[config.mk]
export PLATFORM = ihp-sg13g2
export DESIGN_NAME = micro_sequencer
export DESIGN_NICKNAME = d
export VERILOG_FILES = /design/src/rtl/micro_sequencer.sv
export SDC_FILE = /design/constraint.sdc
export NUM_CORES = 1
export LEC_CHECK = 0
export BUFFER_PORTS_ARGS = -buffer_cell sg13g2_buf_2
export CORE_MARGIN = 20
export CORE_UTILIZATION = 40
export DETAILED_ROUTE_END_ITERATION = 7
export PLACE_DENSITY_LB_ADDON = 0.05
export SLEW_MARGIN = 20
export SYNTH_ARGS = -nofsm -noshare
export SYNTH_HDL_FRONTEND = slang
export SYNTH_SLANG_ARGS = --single-unit
[constraint.sdc]
create_clock -name clk -period 2.7 [get_ports clk]
set_input_delay 0.675 -clock clk [delete_from_list [all_inputs] [get_ports clk]]
set_output_delay 0.675 -clock clk [all_outputs]
set_load 0.005 [all_outputs]
[src/rtl/micro_sequencer.sv]
// micro_sequencer
//   Control-state sequencer for the multicycle CPU. Walks the microcode ROM
//   address (states 0-14) from opcode/funct decode and memory handshaking,
//   flags the final state of each instruction, counts retired instructions
//   and latches a sticky illegal-opcode flag.
//
//   Optional feature: define MICROSEQ_ILLEGAL_TRAP_EN to park the sequencer in
//   TRAP_STATE on an illegal opcode (held until reset). Without it, an illegal
//   opcode returns to fetch and execution carries on.
//
// Ports
//   clk        in   rising-edge clock
//   reset      in   asynchronous active-low reset
//   run        in   permit a new fetch to start from state 0
//   opcode     in   IR[31:26]
//   funct      in   IR[5:0]
//   mem_ready  in   memory access completes this cycle
//   state      out  microcode ROM address
//   instr_done out  high during the final cycle of an instruction
//   illegal    out  sticky illegal-opcode flag
//   retired    out  completed-instruction count (wraps)
module micro_sequencer #(
  parameter int          COUNT_W    = 16,
  parameter logic [4:0]  TRAP_STATE = 5'd15
) (
  input  logic               clk,
  input  logic               reset,
  input  logic               run,
  input  logic [5:0]         opcode,
  input  logic [5:0]         funct,
  input  logic               mem_ready,
  output logic [4:0]         state,
  output logic               instr_done,
  output logic               illegal,
  output logic [COUNT_W-1:0] retired
);

  localparam logic [5:0] OP_RTYPE = 6'h00;
  localparam logic [5:0] OP_J     = 6'h02;
  localparam logic [5:0] OP_BEQ   = 6'h04;
  localparam logic [5:0] OP_BNE   = 6'h05;
  localparam logic [5:0] OP_ADDI  = 6'h08;
  localparam logic [5:0] OP_SLTI  = 6'h0A;
  localparam logic [5:0] OP_ANDI  = 6'h0C;
  localparam logic [5:0] OP_ORI   = 6'h0D;
  localparam logic [5:0] OP_LW    = 6'h23;
  localparam logic [5:0] OP_SW    = 6'h2B;
  localparam logic [5:0] FN_MFLO  = 6'h12;
  localparam logic [5:0] FN_MULT  = 6'h18;

  logic [4:0] next;
  logic       bad_op;
  logic       term_q;   // sitting in a terminal state that needs no handshake

  always_comb begin
    next   = state;
    bad_op = 1'b0;
    case (state)
      5'd0:  if (run && mem_ready) next = 5'd1;
      5'd1: begin
        case (opcode)
          OP_LW, OP_SW, OP_ADDI:  next = 5'd2;
          OP_RTYPE:               next = (funct == FN_MFLO) ? 5'd14 : 5'd6;
          OP_BEQ:                 next = 5'd8;
          OP_BNE:                 next = 5'd11;
          OP_J:                   next = 5'd9;
          OP_ANDI, OP_ORI, OP_SLTI: next = 5'd12;
          default: begin
            bad_op = 1'b1;
`ifdef MICROSEQ_ILLEGAL_TRAP_EN
            next   = TRAP_STATE;
`else
            next   = 5'd0;
`endif
          end
        endcase
      end
      // opcode re-decoded here; anything unexpected takes the ALU-writeback path
      5'd2: begin
        case (opcode)
          OP_LW:   next = 5'd3;
          OP_SW:   next = 5'd5;
          default: next = 5'd10;
        endcase
      end
      5'd3:  if (mem_ready) next = 5'd4;
      5'd5:  if (mem_ready) next = 5'd0;
      5'd6:  next = (funct == FN_MULT) ? 5'd13 : 5'd7;
      5'd12: next = 5'd10;
      5'd4, 5'd7, 5'd8, 5'd9, 5'd10, 5'd11, 5'd13, 5'd14: next = 5'd0;
`ifdef MICROSEQ_ILLEGAL_TRAP_EN
      TRAP_STATE: next = TRAP_STATE;
`else
      TRAP_STATE: next = 5'd0;
`endif
      default: next = 5'd0;   // unused encodings recover to fetch
    endcase
  end

  // Non-memory terminals are known one edge ahead, so their done flag is a
  // register. State 5 finishes on the cycle mem_ready arrives, which cannot be
  // known in advance, so that handshake is folded in here.
  assign instr_done = term_q | ((state == 5'd5) & mem_ready);

  always_ff @(posedge clk or negedge reset) begin
    if (!reset) begin
      state   <= 5'd0;
      term_q  <= 1'b0;
      illegal <= 1'b0;
      retired <= '0;
    end else begin
      state <= next;
      case (next)
        5'd4, 5'd7, 5'd8, 5'd9, 5'd10, 5'd11, 5'd13, 5'd14: term_q <= 1'b1;
        default:                                              term_q <= 1'b0;
      endcase
      if (bad_op)     illegal <= 1'b1;
      if (instr_done) retired <= retired + COUNT_W'(1);
    end
  end

endmodule

# == Yosys cells after proc, flatten, opt, wreduce, memory -nomap -nowiden ==
# Memory sizes are Yosys's and may differ from the RTL's. A register that Yosys moved wholly into a read port is not among the register bits.
# Index checks and enable logic that the tools add are counted.
# totals
ff_bits,22
mem_bits_ro,16
in_bits,16
mem_count,1
# op_classes
addsub,1
eq_ne,17
mux,10
bitwise,2
n_reduce_logical,7
# memory_table
memory,words,width,read_ports,rd_ports_with_merged_regs,wr,line_no,rtl
(name not given),16,1,1,1,0,113,case (next)
# op_table
op,count
$pmux W5 S7,1
$eq A6 B4 Y1 const B,4
$pmux W4 S6,1
$add A16 B1 Y16 const B,1
$mux W5,3
$eq A6 B3 Y1 const B,2
$eq A6 B5 Y1 const B,2
$eq A6 B6 Y1 const B,2
$eq A5 B2 Y1 const B,2
$eq A5 B3 Y1 const B,2
$reduce_or A10 Y1,1
$mux W4,2
$pmux W4 S2,1
$eq A6 B2 Y1 const B,1
$logic_not A6 Y1,1
$reduce_or A3 Y1,2
$eq A5 B1 Y1 const B,1
$eq A5 B4 Y1 const B,1
$logic_not A5 Y1,1
$mux W1,2
$and A1 B1 Y1,1
$logic_and A1 B1 Y1,1
$logic_not A1 Y1,1
$or A1 B1 Y1,1

# == Depth between registers and ports, before layout ==
# Gate-level depths: netlist of the first run.
# depth
ltp_word,4
mapped_depth,8

# == Worst setup path before layout of the first run ==
# OpenSTA, ideal clock, no wires.
# synth_timing
kind,input -> register
from,input port mem_ready
to,register retired[14]
setup_ns,0.123
arrival_time_ns,1.712
slack_ns,0.865
path_stages,7
path_cell_list,nand3b_1 -> o21ai_1 -> and4_2 -> and4_1 -> and2_2 -> nand4_1 -> xnor2_1
# synth_via
elab_chain_len,2
# synth_lines
item,line_no,rtl
from (decl),31,"input logic mem_ready,"
$and A1 B1 Y1,103,assign instr_done = term_q | ((state == 5'd5) & mem_ready);
$or A1 B1 Y1,103,
via instr_done,33,"output logic instr_done,"
to (signal assigned),118,if (instr_done) retired <= retired + COUNT_W'(1);
to (decl),35,output logic [COUNT_W-1:0] retired
# The timed path passes the listed nets, and every way through them passes these cells.
# A chain may end at the register's enable or synchronous reset.

# == Worst setup path in the final report of the first run ==
# layout_timing
from,input port mem_ready
to,output port instr_done
# layout_via
elab_chain_len,2
# layout_lines
item,line_no
$and A1 B1 Y1,103
$or A1 B1 Y1,103
to (decl),33
# No other way between the ends.

==> results of run 1 <==
worst max-delay path by stage:
stage / start / to / slack, ps / depth (start not counted)
after floorplan: mem_ready / retired[14]$_DFFE_PN0P_ / 860 / 7
after global placement: mem_ready / retired[14]$_DFFE_PN0P_ / 690 / 8
after detailed placement: mem_ready / retired[14]$_DFFE_PN0P_ / 620 / 8
after CTS: mem_ready / instr_done / 810 / 4
after global routing: mem_ready / instr_done / 740 / 4
final: mem_ready / instr_done / 850 / 4
metal layers:
layer	GRT usage, %	wire length, um	vias to the layer above
Metal1	-	-	558
Metal2	11.7	2200	461
Metal3	7.75	1840	4
Metal4	0	45	2
Metal5	0	5	-
area by class of cell:
type	instances	area share (%)
sequential	22	41.2
multi-input combinational	99	40.1
timing repair buffer	43	14.5
clock buffer	5	2.78
inverter	3	0.625
clock inverter	2	0.417
tie	1	0.278
placed cells by master, fill, tap and decap left out, types with 6 or more instances in the layout:
cell      netlist  routed
buf_2           0      37
xor2_1          6       6
nand3_1        11      11
dfrbpq_1       22      22
a21oi_1         7       7
nand4_1         6       6
xnor2_1        11      11
nor2b_1         8       8
buf_1           1       6
nand2_1         9       9
kinds of logic after synthesis:
logic type / Yosys count
flops: 22
other cells: 1
compound gates: 20
xor+xnor: 17
buf+inv: 5
simple gates: 62
power by group through the flow:
| stage | registers, mW | clock network (mW) | logic, mW |
|---|---|---|---|
| after floorplan | 0.555 | 0 | 0.112 |
| after global placement | 0.556 | 0 | 0.186 |
| after detailed placement | 0.560 | 0 | 0.187 |
| after CTS | 0.553 | 0.141 | 0.188 |
| after global routing | 0.558 | 0.154 | 0.207 |
| final | 0.552 | 0.137 | 0.185 |
worst max-delay path, stage by stage:
cell and delay (ps):
buf_2 80, nand3b_1 80, o21ai_1 200, buf_2 140
registers in the layout (all words and copies together) (netlist names):
register	count
state	4
term_q	1
illegal	1
retired	16
through the flow:
stage               util (%)  setup WS [ps]
finish                  52.3            846
global route            52.3            741
CTS                     52.3            806
detailed placement      50.6            619
global placement        50.6            693
floorplan                  -            865
==> results.cfg, run 1 <==
[worst_setup_path]
reg2reg_to = retired[14]$_DFFE_PN0P_
crit_path_end_kind = primary output
crit_fanout = 5
worstPathRequired_ps = 2030
r2r_start = state[3]$_DFF_PN0_
r2r_cells = 7
crit_type = in2out
reg2reg_setup_slack_ps = 1170
crit_arrival_ps = 1180
start_kind = primary input

[logic_synthesis]
yosys.area.top_type = dfrbpq_1
yosysSeqAreaShare_pct = 49.4
synth_comb_area_leader = simple AND/OR/NAND/NOR gates
synthMuxAreaShare_pct = 0
synth.avg_cell_area_um2 = 17.2
synth_compound_area_share_pct = 9.56
synth_xor_area_share_pct = 11.3
syn-instance-count = 127
yosys_warnings = 1
mappedNetlistArea_um2 = 2180
synth_ff_type = dfrbpq_1
synthTopCellsByArea = dfrbpq_1 49%, xnor2_1 7.3%, nand3_1 4.6%, xor2_1 4.0%, nor2b_1 3.3%
synth_top_area_share_pct = 49.4
yosysMostFrequentCell = dfrbpq_1
synth_nets = 143
yosysUniqueCellTypes = 28
ys_ff_latch = 22
yosys.area_share.simple_pct = 27.2
synth_commonest_cells = 22 x dfrbpq_1, 11 x nand3_1, 11 x xnor2_1

[sta]
drv_fanout = 0
final.period_utilization_pct = 68.7
final.min_clock_period_ps = 1850
skew_ps = 3.61
slew_headroom_pct = 89.6
whs_ps = 281
worst_pin_slew_ps = 261
slew_violations = 0
rsz0062_at_grt = no
timing.fmax_ghz = 0.539
tns_ps = 0
hold_violations = 0
setup_violations = 0

[placed_design]
dp_hpwl_um = 3480
gp_congestion = 0.514
placed_cell_area_um2 = 2530
portBuffers = 37
dp.cells = 168

[final_layout]
areaGrowthSynthToFinish_pct = 19.8
nets = 191
register_area_um2 = 1080
fillers = 306
final_layout_size_suffix_gt1_share_pct = 25.1
final_cells = 175
final_area_um2 = 2610
diodes = 0
multiInputGateArea_um2 = 1050

[power]
seq_power_share_pct = 63.2
internal-power_mw = 0.677
clockPowerShare_pct = 15.6
p_total_mw = 0.874
comb_power_share_pct = 21.2
irDropWorstVdd_mv = 4.41
p_leak_nw = 157
powerDensity_nw_per_um2 = 334
switching_share_pct = 22.5
switchingPower_mw = 0.196

[cts]
cts_tree = done
cts_hold_buf = 0
clockBufferDepth = 2
ctsResizeCount = 0
clkLatencyLatePin_ps = 180
htreeDepth = 2
cts_num_sinks = 22
cts-root-buf = buf_4
cts_setup_buffers = 0
clkSlewWorstSetupHoldPaths_ps = 40
cts_inserted_buffers = 5

[hold_path]
hp-start = retired[15]$_DFFE_PN0P_
worstHoldPathCells = 1
min_path_type = reg2reg
min_delay_worst_endpoint = retired[15]$_DFFE_PN0P_

[die]
core_um2 = 5000
initial_core_util_pct = 43.6
tap-cell-count = 0
top_level_ports = 39
chipWidth_um = 114
rows = 18
die_area_um2 = 13000
die_h_um = 114

[routing]
drtIter0Drc = 31
vias = 1025
postRouteAntennaNets = 0
wl_per_cell_um = 23.3
dr.pass1.iters = 4
wirelength_um = 4080
avgViaCountPerCell = 5.86
drc_errors = 0

[flow_run]
drv_cap = 0

[global_route]
grt_max_degree = 9
grtUsageTotal_pct = 4.74
antenna_found_initial = 0
grt_first_pass_wirelength_um = 6680
grt_pass1_vias = 1082
grt-ovfl-total = 0

[status]
status = completed
(Power assumes the default switching activity.)
==> inputs of run 2 (changes only) <==
clock period = 1.5 ns   (was 2.7 ns; I/O delays follow)
==> run 2 against run 1 <==
  * Critical path type is now reg2reg
  * Design area increased by 3.9%
  * Via count increased by 5.8%
  * Worst hold slack improved by 0.84 ps
  * Count of clock-buffer cells in the layout unchanged
  * Die area unchanged
  * Global-route usage increased by 0.45 points
  * Flip-flop and latch count unchanged
  * Non-clock buffer count increased by 14
==> results.cfg, run 2 (synthesis results as in run 1) <==
[power]
powerDensity_nw_per_um2 = 591
irDropWorstVdd_mv = 4.41
p_leak_nw = 154
p_total_mw = 1.61

[sta]
final.period_utilization_pct = 93.1
worst_pin_slew_ps = 220
hold_violations = 0
timing.fmax_ghz = 0.716
drv_fanout = 0
tns_ps = 0
slew_violations = 0
slew_headroom_pct = 91.2
skew_ps = 1.76
final.min_clock_period_ps = 1400
rsz0062_at_grt = no
setup_violations = 0
worst_slack_ps = 104
whs_ps = 282

[final_layout]
diodes = 0
final_cell_mix = 37 x buf_2, 22 x dfrbpq_1, 20 x buf_1
final_cells = 189
final_area_um2 = 2710
largest_registers = retired x16, state x4
nets = 205
final_layout_size_suffix_gt1_share_pct = 23.3
regMostFlops = retired
fillers = 291
layout_commonest_cell = buf_2
largest_reg_flops = 16
areaGrowthSynthToFinish_pct = 24.5
utilization_pct = 54.3

[cts]
cts_num_sinks = 22
cts_hold_buf = 0
cts_setup_buffers = 0
ctsResizeCount = 0
cts_tree = done
clockBufferDepth = 2
htreeDepth = 2
clkLatencyLatePin_ps = 190
cts-root-buf = buf_4
clkSlewWorstSetupHoldPaths_ps = 40
cts_inserted_buffers = 5

[routing]
avgViaCountPerCell = 5.74
dr.pass1.iters = 4
vias = 1084
postRouteAntennaNets = 0
wirelength_um = 4400
drtIter0Drc = 49
wl_per_cell_um = 23.3
drc_errors = 0

[die]
die_h_um = 114
tap-cell-count = 0
initial_core_util_pct = 43.6
chipWidth_um = 114
die_area_um2 = 13000
rows = 18
core_um2 = 5000
top_level_ports = 39

[flow_run]
drv_cap = 0

[placed_design]
gp_congestion = 0.494
portBuffers = 37
dp_slack_ps = -31.9
dp_hpwl_um = 3590
dp.cells = 182
placed_cell_area_um2 = 2630

[worst_setup_path]
crit_arrival_ps = 1470
crit_path_end_kind = register
start_kind = register
crit_top_cell = and4_1
crit_chain = and2_1, and4_1, and4_2, and4_1, and2_2, nand4_1, xnor2_1
worst_path_max_delay_cell = dfrbpq_1
worstPathRequired_ps = 1570
crit_type = reg2reg
critical_path.max_stage_delay_ps = 220
crit_fanout = 5

[global_route]
grt_first_pass_wirelength_um = 7240
grt_max_degree = 8
grtUsageTotal_pct = 5.19
grt_pass1_vias = 1176
antenna_found_initial = 0
grt-ovfl-total = 0

[hold_path]
min_path_type = reg2reg

[status]
status = completed
[run 2: changes by cell type in the layout (fill, tap and decap cells not counted)]
cell   delta
buf_1    +14
[run 2: layer usage]
layer   track usage (%)  vias to the layer above  wire, um
Metal1                -                      585         -
Metal2             12.5                      493      2270
Metal3             8.72                        6      2080
Metal4                0                        0        46
Metal5                0                        -         0
[run 2: cell type report]
cell class	instances	area (um2)	share of cell area, %
multi-input cells	99	1050	38.6
repair buffers	57	481	17.7
inverters	3	16.3	0.602
clock inverters	2	10.9	0.401
tie cells	1	7.26	0.267
flip-flops and latches	22	1080	39.7
clock buffers	5	72.6	2.67
[run 2: worst paths after layout]
| kind | startpoint | end | slack (ps) | depth (start not counted) |
|---|---|---|---|---|
| worst max-delay path | retired[3]$_DFFE_PN0P_ | retired[14]$_DFFE_PN0P_ | 100 | 7 |
| worst min-delay path | retired[15]$_DFFE_PN0P_ | retired[15]$_DFFE_PN0P_ | 280 | 1 |
| worst max register to register | retired[3]$_DFFE_PN0P_ | retired[14]$_DFFE_PN0P_ | 100 | 7 |
| worst min register to register | retired[15]$_DFFE_PN0P_ | retired[15]$_DFFE_PN0P_ | 280 | 1 |
| max in group asynchronous | reset | state[1]$_DFF_PN0_ | 850 | 2 |
| min in group asynchronous | reset | retired[9]$_DFFE_PN0P_ | 390 | 1 |
[run 2: worst max-delay path, delay by kind of cell, from the launching register on]
kind	cells	cell delay [ps]
xor+xnor	1	120
flops	1	220
simple gates	6	930
[run 2: power breakdown]
part	switching, mW	internal (mW)
Combinational	0.189	0.180
Clock	0.127	0.127
Sequential	0.0547	0.928
Total	0.370	1.23
==> inputs of run 3 (changes only) <==
PLACE_DENSITY = 0.67   (was not set)
PLACE_DENSITY_LB_ADDON = not set   (was 0.05)
==> run 3 against run 2 <==
  * Register-to-register slack hardly changed
  * Critical path type unchanged
  * Design area fell by 1.9%
  * First-iteration DRC count fell by 10%
  * Largest cell class unchanged
  * Critical endpoint unchanged
  * Global-route usage is 0.30 points lower
==> results.cfg, run 3 (synthesis results as in run 1) <==
[status]
status = completed

[cts]
cts_hold_buf = 0
cts-root-buf = buf_4
cts_inserted_buffers = 5
ctsResizeCount = 0
clkSlewWorstSetupHoldPaths_ps = 40
cts_num_sinks = 22
htreeDepth = 2
clockBufferDepth = 2
cts_setup_buffers = 0
cts_tree = done
clkLatencyLatePin_ps = 190

[final_layout]
nets = 198
regMostFlops = retired
layout_commonest_cell = buf_2
final_layout_size_suffix_gt1_share_pct = 24.2
largest_reg_flops = 16
largest_registers = retired x16, state x4
final_cell_mix = 37 x buf_2, 22 x dfrbpq_1, 13 x buf_1
areaGrowthSynthToFinish_pct = 22.1
final_area_um2 = 2660
diodes = 0

[power]
irDropWorstVdd_mv = 3.85
switching_share_pct = 23.1
powerDensity_nw_per_um2 = 599
switchingPower_mw = 0.369
seq_power_share_pct = 62.3
comb_power_share_pct = 21.5
clockPowerShare_pct = 16.2
p_leak_nw = 156
internal-power_mw = 1.23

[placed_design]
placed_cell_area_um2 = 2580
dp_hpwl_um = 3490
portBuffers = 37
gp_congestion = 0.502
dp_slack_ps = -26.2

[sta]
worst_slack_ps = 119
slew_headroom_pct = 91.2
timing.fmax_ghz = 0.724
worst_pin_slew_ps = 221
skew_ps = 2.08
final.min_clock_period_ps = 1380
setup_violations = 0
tns_ps = 0
rsz0062_at_grt = no
hold_violations = 0
slew_violations = 0
drv_fanout = 0
final.period_utilization_pct = 92.1

[routing]
avgViaCountPerCell = 5.82
wl_per_cell_um = 23.8
vias = 1059
drc_errors = 0
wirelength_um = 4330
postRouteAntennaNets = 0
drtIter0Drc = 44
dr.pass1.iters = 4

[die]
initial_core_util_pct = 43.6
chipWidth_um = 114
top_level_ports = 39
die_area_um2 = 13000
core_um2 = 5000
tap-cell-count = 0
die_h_um = 114
rows = 18

[worst_setup_path]
start_kind = register
reg2reg_setup_slack_ps = 120
worstPathRequired_ps = 1570
crit_fanout = 5
r2r_cells = 7
crit_arrival_ps = 1450
crit_path_end_kind = register
crit_type = reg2reg

[hold_path]
min_path_type = reg2reg
worstHoldPathCells = 1

[global_route]
antenna_found_initial = 0
grt_max_degree = 9
grtUsageTotal_pct = 4.88
grt_first_pass_wirelength_um = 6970
grt-ovfl-total = 0
grt_pass1_vias = 1163

[flow_run]
drv_cap = 0
## run 3: cell types whose count changed in the layout (fill, tap and decap cells not counted)
cell   delta
buf_1     -7
## run 3: layer usage
layer   wire length (um)  GRT usage [%]  up-vias
Metal3              1820           7.53        8
Metal2              2490           12.7      478
Metal4                23              0        0
Metal1                 -              -      573
Metal5                 0              0        -
## run 3: per-stage QoR
stage | hold slack, ps | power, mW | instances | utilization [%]
floorplan | 268 | 1.20 | 127 | -
global placement | 274 | 1.35 | 175 | 51.6
detailed placement | 276 | 1.35 | 175 | 51.6
CTS | 290 | 1.61 | 182 | 53.3
global route | 303 | 1.68 | 182 | 53.3
finish | 287 | 1.59 | 182 | 53.3
## run 3: critical path, stage by stage (launching register included)
cell and delay (ps):
dfrbpq_1 220, and2_1 130, and4_1 170, and4_2 190, and4_1 170, and2_2 140, nand4_1 110, xnor2_1 130
## run 3: path summary, 6_finish.rpt
kind | from | endpoint
max | retired[3]$_DFFE_PN0P_ | retired[14]$_DFFE_PN0P_
min | retired[15]$_DFFE_PN0P_ | retired[15]$_DFFE_PN0P_
max reg2reg | retired[3]$_DFFE_PN0P_ | retired[14]$_DFFE_PN0P_
min reg2reg | retired[15]$_DFFE_PN0P_ | retired[15]$_DFFE_PN0P_
max in group asynchronous | reset | retired[8]$_DFFE_PN0P_
min in group asynchronous | reset | retired[14]$_DFFE_PN0P_
## run 3: layout make-up
type,count,area (um2)
multi-input cells,99,1050
inverters,3,16.3
repair buffers,50,430
fillers,295,2330
tie cells,1,7.26
clock inverters,2,10.9
clock buffers,5,72.6
flip-flops and latches,22,1080
## run 3: power groups by stage
stage          Clock [mW]  Sequential (mW)  Combinational (mW)
2_1_floorplan           0            0.999               0.201
3_3_place_gp            0             1.00               0.343
3_5_place_dp            0             1.00               0.346
4_1_cts             0.263            0.996               0.348
5_1_grt             0.285             1.01               0.387
6_report            0.259            0.993               0.343
